--- src/rtl/encoder_transmitter.sv ---
// Streams rows of solver RAM to the CPU as run-length packets in 32-bit words.
// The words are a packet-size header, a row-count header, then packed packets, all over valid/ack.
module encoder_transmitter #(
  parameter int ADDRESS_WIDTH = 13,
  parameter int DATA_WIDTH    = 64,
  parameter int PACKET_SIZE   = 8
) (
  input  logic                     CLK,
  input  logic                     RST,
  input  logic                     Sending_Enable,
  input  logic [ADDRESS_WIDTH-1:0] Start_Address,
  input  logic [ADDRESS_WIDTH-1:0] Row_Stride,
  input  logic [15:0]              Rows_Num,
  input  logic [11:0]              Row_Elements,
  output logic                     RAM_Read,
  output logic [ADDRESS_WIDTH-1:0] RAM_Address,
  input  logic [DATA_WIDTH-1:0]    RAM_Data,
  output logic [31:0]              CPU_Bus,
  output logic                     Word_Valid,
  input  logic                     CPU_Ack,
  output logic                     Done_Sending
);

  localparam int unsigned SLOTS = 32 / PACKET_SIZE;
  localparam int          RUN_W = PACKET_SIZE - 1;
  localparam int          BIT_W = $clog2(DATA_WIDTH);
  localparam int          SC_W  = $clog2(SLOTS + 1);
  localparam logic [RUN_W-1:0] MAX_RUN = '1;

  typedef enum logic [2:0] {
    IDLE, HDR_SIZE, HDR_ROWS, FETCH, WAIT_DATA, ENCODE, FLUSH, DONE
  } state_t;

  state_t                   state;
  logic [ADDRESS_WIDTH-1:0] stride_q, row_base;
  logic [15:0]              rows_q, row_cnt;
  logic [11:0]              elems_q, elem_cnt;
  logic [BIT_W-1:0]         bit_idx;
  logic [DATA_WIDTH-1:0]    shreg;
  logic                     cur_val, ind, tail;
  logic [RUN_W-1:0]         run_len;
  logic [31:0]              asm_buf;
  logic [SC_W-1:0]          asm_cnt;

  logic                     acc, busy, bit_in, next_val, word_rdy;
  logic [1:0]               n_pkt;
  logic [PACKET_SIZE-1:0]   pk0, pk1;
  logic [RUN_W-1:0]         next_run;
  logic [31:0]              asm_buf_n, word_out, pad_word;
  logic [SC_W-1:0]          asm_cnt_n;

  assign acc    = Word_Valid && CPU_Ack;
  assign busy   = Word_Valid && !CPU_Ack;
  assign bit_in = shreg[DATA_WIDTH-1];

  // Overflow emits MAX_RUN plus an empty opposite-value packet in the same cycle.
  always_comb begin
    pk0      = {ind, run_len};
    pk1      = {ind, {RUN_W{1'b0}}};
    n_pkt    = 2'd0;
    next_val = cur_val;
    next_run = run_len;
    if (tail) begin
      n_pkt = 2'd1;
    end else if (bit_in != cur_val) begin
      n_pkt    = 2'd1;
      next_val = bit_in;
      next_run = RUN_W'(1);
    end else if (run_len == MAX_RUN) begin
      n_pkt    = 2'd2;
      next_run = RUN_W'(1);
    end else begin
      next_run = run_len + 1'b1;
    end
  end

  always_comb begin
    asm_buf_n = asm_buf;
    asm_cnt_n = asm_cnt;
    word_rdy  = 1'b0;
    word_out  = asm_buf;
    for (int unsigned i = 0; i < 2; i++) begin
      if (2'(i) < n_pkt) begin
        asm_buf_n = {asm_buf_n[31-PACKET_SIZE:0], (i == 0) ? pk0 : pk1};
        asm_cnt_n = asm_cnt_n + 1'b1;
        if (asm_cnt_n == SC_W'(SLOTS)) begin
          word_rdy  = 1'b1;
          word_out  = asm_buf_n;
          asm_buf_n = '0;
          asm_cnt_n = '0;
        end
      end
    end
  end

  always_comb begin
    pad_word = asm_buf;
    for (int unsigned i = 0; i < SLOTS; i++) begin
      if (SC_W'(i) >= asm_cnt)
        pad_word = {pad_word[31-PACKET_SIZE:0], ind, {RUN_W{1'b0}}};
    end
  end

  always_ff @(posedge CLK) begin
    if (RST) begin
      state        <= IDLE;
      RAM_Read     <= 1'b0;
      RAM_Address  <= '0;
      CPU_Bus      <= '0;
      Word_Valid   <= 1'b0;
      Done_Sending <= 1'b0;
      stride_q     <= '0;
      row_base     <= '0;
      rows_q       <= '0;
      row_cnt      <= '0;
      elems_q      <= '0;
      elem_cnt     <= '0;
      bit_idx      <= '0;
      shreg        <= '0;
      cur_val      <= 1'b0;
      ind          <= 1'b0;
      tail         <= 1'b0;
      run_len      <= '0;
      asm_buf      <= '0;
      asm_cnt      <= '0;
    end else begin
      if (acc) Word_Valid <= 1'b0;
      case (state)
        IDLE: begin
          if (Sending_Enable) begin
            Done_Sending <= 1'b0;
            stride_q     <= Row_Stride;
            rows_q       <= Rows_Num;
            elems_q      <= Row_Elements;
            row_base     <= Start_Address;
            row_cnt      <= '0;
            elem_cnt     <= '0;
            cur_val      <= 1'b0;
            run_len      <= '0;
            ind          <= 1'b0;
            tail         <= 1'b0;
            asm_buf      <= '0;
            asm_cnt      <= '0;
            state        <= HDR_SIZE;
          end
        end
        HDR_SIZE: begin
          if (!Word_Valid) begin
            CPU_Bus    <= {26'b0, 6'(PACKET_SIZE)};
            Word_Valid <= 1'b1;
          end else if (acc) begin
            CPU_Bus    <= {16'b0, rows_q};
            Word_Valid <= 1'b1;
            state      <= HDR_ROWS;
          end
        end
        HDR_ROWS: begin
          if (acc) begin
            if (rows_q == 16'd0) begin
              state <= DONE;
            end else begin
              RAM_Read    <= 1'b1;
              RAM_Address <= row_base;
              state       <= FETCH;
            end
          end
        end
        FETCH: begin
          // Entry may hold off the strobe while a full word waits for the CPU.
          if (RAM_Read) begin
            RAM_Read <= 1'b0;
            state    <= WAIT_DATA;
          end else if (!busy) begin
            RAM_Read <= 1'b1;
          end
        end
        WAIT_DATA: begin
          shreg   <= RAM_Data;
          bit_idx <= '0;
          state   <= ENCODE;
        end
        ENCODE: begin
          if (!busy) begin
            asm_buf <= asm_buf_n;
            asm_cnt <= asm_cnt_n;
            if (word_rdy) begin
              CPU_Bus    <= word_out;
              Word_Valid <= 1'b1;
            end
            if (tail) begin
              tail     <= 1'b0;
              ind      <= ~ind;
              row_cnt  <= row_cnt + 16'd1;
              elem_cnt <= '0;
              cur_val  <= 1'b0;
              run_len  <= '0;
              if (row_cnt + 16'd1 == rows_q) begin
                state <= FLUSH;
              end else begin
                row_base    <= row_base + stride_q;
                RAM_Address <= row_base + stride_q;
                RAM_Read    <= !word_rdy;
                state       <= FETCH;
              end
            end else begin
              shreg   <= shreg << 1;
              cur_val <= next_val;
              run_len <= next_run;
              bit_idx <= bit_idx + 1'b1;
              if (bit_idx == BIT_W'(DATA_WIDTH - 1)) begin
                if (elem_cnt + 12'd1 == elems_q) begin
                  tail <= 1'b1;
                end else begin
                  elem_cnt    <= elem_cnt + 12'd1;
                  RAM_Address <= RAM_Address + 1'b1;
                  RAM_Read    <= !word_rdy;
                  state       <= FETCH;
                end
              end
            end
          end
        end
        FLUSH: begin
          if (!busy) begin
            if (asm_cnt != '0) begin
              CPU_Bus    <= pad_word;
              Word_Valid <= 1'b1;
              asm_buf    <= '0;
              asm_cnt    <= '0;
            end else begin
              state <= DONE;
            end
          end
        end
        DONE: begin
          Done_Sending <= 1'b1;
          state        <= IDLE;
        end
        default: state <= IDLE;
      endcase
    end
  end

endmodule

--- config.mk ---
export PLATFORM = ihp-sg13g2
export DESIGN_NAME = encoder_transmitter
export DESIGN_NICKNAME = d
export VERILOG_FILES = /design/src/rtl/encoder_transmitter.sv
export SDC_FILE = /design/constraint.sdc
export NUM_CORES = 1
export LEC_CHECK = 0
export BUFFER_PORTS_ARGS = -buffer_cell sg13g2_buf_2
export CORE_MARGIN = 25
export CORE_UTILIZATION = 50
export DETAILED_ROUTE_END_ITERATION = 7
export PLACE_DENSITY = 0.69
export SYNTH_ARGS = -nofsm -noshare
export SYNTH_HDL_FRONTEND = slang
export SYNTH_SLANG_ARGS = --single-unit
--- constraint.sdc ---
create_clock -name CLK -period 4.4 [get_ports CLK]
set_clock_uncertainty 0.05 [all_clocks]
set_input_delay 0.66 -clock CLK [delete_from_list [all_inputs] [get_ports CLK]]
set_output_delay 0.66 -clock CLK [all_outputs]
set_load 0.01 [all_outputs]
==> impl_metrics.env <==
export IMPL_wirelength_metal2_mm=32.4
export IMPL_die_width_um=289
export IMPL_worst_path_cell_trace="xnor2_1, and2_1, nand2_1, o21ai_1, nand3_1, nand2_1, a22oi_1, nor2_1, buf_1, buf_1, buf_1, buf_1, nand2_1, o21ai_1, nor2_1"
export IMPL_cts_post_setup_buffers_inserted=0
export IMPL_synth_seq_cells=248
export IMPL_detailedRoute_firstPassIterationCount=5
export IMPL_tritoncts_clock_tree="built"
export IMPL_ys_warn_count=1
export IMPL_core_area_mm2=0.0558
export IMPL_rsz_0062_raised_after_global_routing="false"
export IMPL_placementRows=62
export IMPL_detail_route_antenna_nets=0
export IMPL_globalRouteOverflowTotal=0
export IMPL_tns_ns=0
export IMPL_routed_wl_mm=60.9
export IMPL_dpl_worst_slack_ns=1.67
export IMPL_synth_top_area_cell="dfrbpq_1"
export IMPL_grt_pass1_wl_mm=94.8
export IMPL_layout_area_seq_mm2=0.0121
export IMPL_outcome="finished clean"
export IMPL_post_synth_inst_count=2060
export IMPL_fillerInstances=3149
export IMPL_commonest_non_fill_non_tap_cell_in_the_layout="nand2_1"
export IMPL_h_tree_depth=3
export IMPL_worst_tran_pin_value_ns=0.621
export IMPL_cts_sinks=248
export IMPL_initialDrtViolationCount=966
export IMPL_postLayoutCoreUtil_pct=58.4
export IMPL_final_layout_size_suffix_gt1_share_pct=9.87
export IMPL_floorplan_initialDensity_pct=51.1
export IMPL_dp_hpwl_mm=48.7
export IMPL_yosys_top_cell_area_share_pct=42.6
export IMPL_crit_arrival_ns=2.85
export IMPL_regToRegSetupSlack_ns=1.67
export IMPL_p_leak_nw=1580
export IMPL_die_area_mm2=0.0834
export IMPL_grt_util_all_layers_pct=9.24
export IMPL_initial_antenna_violation_count=0
export IMPL_critical_path_slowest_cell="nand3_1"
export IMPL_clk_latency_ns=0.30
export IMPL_biggest_area_contributors_in_the_synthesized_netlist="dfrbpq_1, nand2_1, a21oi_1, nor2_1, buf_1"
export IMPL_final_period_minus_worst_setup_slack_ns=2.73
export IMPL_well_tap_count=0
export IMPL_vias=14500
export IMPL_grt_start_max_net_pins=9
export IMPL_timing_critical_path_buf_inv=4
export IMPL_max_cap_violations=0
export IMPL_area_delta_synth_final_pct=14.3
export IMPL_finalMaxSlewViolations=0
export IMPL_design_portCount=170
export IMPL_ctsLongestPathBuffers=3
export IMPL_cp_required_ns=4.52
export IMPL_synthDistinctLibCells=40
export IMPL_fp_dieH_um=289
export IMPL_post_place_cells=2391
export IMPL_setup_worst_path_end_class="register"
export IMPL_detail_route_vias_per_cell=5.97
export IMPL_min_path_type="register to register"
export IMPL_netlist_area_mm2=0.0285
export IMPL_clkSlewWorstSetupHoldPaths_ns=0.03
export IMPL_final_net_count=2555
export IMPL_timing_setup_critical_path_class="register to register"
export IMPL_cts_hold_fix_buffers=0
export IMPL_syn_area_per_cell_um2=13.8
export IMPL_place_port_buffers=169
export IMPL_post_route_total_power_mw=6.78
export IMPL_critPathLaunchType="register"
export IMPL_fanout_violations=0
export IMPL_vias_in_the_first_global_route=14300
export IMPL_worst_ir_drop_vdd_uv=13400
export IMPL_clock_root_buffer="buf_8"
export IMPL_globalplace_congestion=0.515
export IMPL_routedWlPerCell_um=25.0
export IMPL_wl_metal3_mm=25.8
export IMPL_final_cell_mix="nand2_1, a21oi_1, dfrbpq_1, tiehi, nor2_1"
export IMPL_maxUsedRoutingLayer="Metal5"
export IMPL_setup_viol=0
export IMPL_finalHoldViolations=0
export IMPL_timing_critical_path_fanout_max=8
export IMPL_critPathMaxStageDelay_ns=0.41
export IMPL_post_route_period_util_pct=62.1
export IMPL_multi_input_comb_area_mm2=0.0138
export IMPL_sequential_cell_area_fraction_in_the_yosys_report_pct=42.6
export IMPL_final_cell_count_no_fill=2432
export IMPL_cts_repair_resize_count=0
export IMPL_remaining_drc_errors=0
export IMPL_timing_final_ws_setup_ns=1.67
export IMPL_insertedDiodeCount=0
export IMPL_routed_wl_metal4_mm=2.67
export IMPL_crit_top_cell="buf_1"
export IMPL_power_density_cell_area_mw_per_mm2=208
export IMPL_cp_top_family="simple AND/OR/NAND/NOR gates"
export IMPL_maxSlewHeadroom_pct=75.3
export IMPL_timing_fmax_ghz=0.366
export IMPL_cts_buffers=40
Yosys cell counts:
cell type / count
xor2_1: 18
nor3_2: 9
buf_4: 13
nand3b_1: 12
and2_1: 32
nor2_2: 9
nor3_1: 37
inv_2: 1
or2_1: 8
a21oi_2: 2
and4_1: 6
o21ai_1: 142
buf_8: 6
buf_2: 36
or3_1: 4
or2_2: 1
buf_1: 211
tiehi: 1
inv_4: 1
nand4_1: 23
nand2b_1: 7
nand2_1: 358
nand3_1: 55
nor2_1: 218
nor2b_1: 36
a22oi_1: 80
and3_1: 5
xnor2_1: 47
dfrbpq_1: 248
or4_1: 4
buf_16: 1
inv_1: 53
a21oi_1: 274
nand2_2: 2
a221oi_1: 35
mux2_1: 29
a21o_1: 17
nor4_2: 4
a21o_2: 1
nor4_1: 14
cell type report:
class / instances / share of cell area, %
clock buffers: 41 / 5.10
inverters: 55 / 0.941
multi-input cells: 1489 / 42.4
flip-flops and latches: 248 / 37.3
tie cells: 248 / 5.52
repair buffers: 351 / 8.75
sequential cells by signal, indices dropped and copies added, names as in the netlist, 3 cells and up:
register     cells
CPU_Bus         32
state            3
RAM_Address     13
asm_buf         32
row_cnt         16
elems_q         12
shreg           64
rows_q          16
run_len          7
row_base        13
asm_cnt          3
elem_cnt        12
bit_idx          6
stride_q        13
metal layers:
| layer | up-vias | global-route usage (%) |
|---|---|---|
| Metal1 | 7609 | - |
| Metal2 | 6504 | 23.4 |
| Metal3 | 407 | 14.2 |
| Metal4 | 4 | 0.303 |
| Metal5 | - | 0 |
where the power goes:
part           switching, mW  internal [mW]
clock network          0.668           1.21
registers              0.173           3.48
logic                  0.777          0.474
total                   1.62           5.16
kinds of logic after synthesis:
kind of cell	count (synthesis)	synth area share, %
flops	248	42.6
simple gates	844	24.4
other cells	1	0.0254
compound gates	551	19.0
xor+xnor	65	3.31
buf+inv	322	8.91
mux	29	1.84
path summary, 6_finish.rpt:
kind                     startpoint                  endpoint  cells after the start
max          shreg[63]$_SDFFE_PP0P_  CPU_Bus[28]$_SDFFE_PP0P_                     15
min          shreg[32]$_SDFFE_PP0P_    shreg[32]$_SDFFE_PP0P_                      2
max reg2reg  shreg[63]$_SDFFE_PP0P_  CPU_Bus[28]$_SDFFE_PP0P_                     15
min reg2reg  shreg[32]$_SDFFE_PP0P_    shreg[32]$_SDFFE_PP0P_                      2
per-stage QoR:
| step | hold WS [ns] | area (um^2) |
|---|---|---|
| finish | 0.251 | 32600 |
| global route | 0.262 | 32600 |
| CTS | 0.254 | 32600 |
| detailed placement | 0.247 | 30900 |
| global placement | 0.243 | 30900 |
| floorplan | 0.234 | 30300 |
tightest hold or removal path, delay by kind of cell (launching register included):
family / cells / cell delay, ns
compound gates: 1 / 0.07
simple gates: 1 / 0.03
flops: 1 / 0.17
No activity file was read; power rests on OpenSTA's default activity.
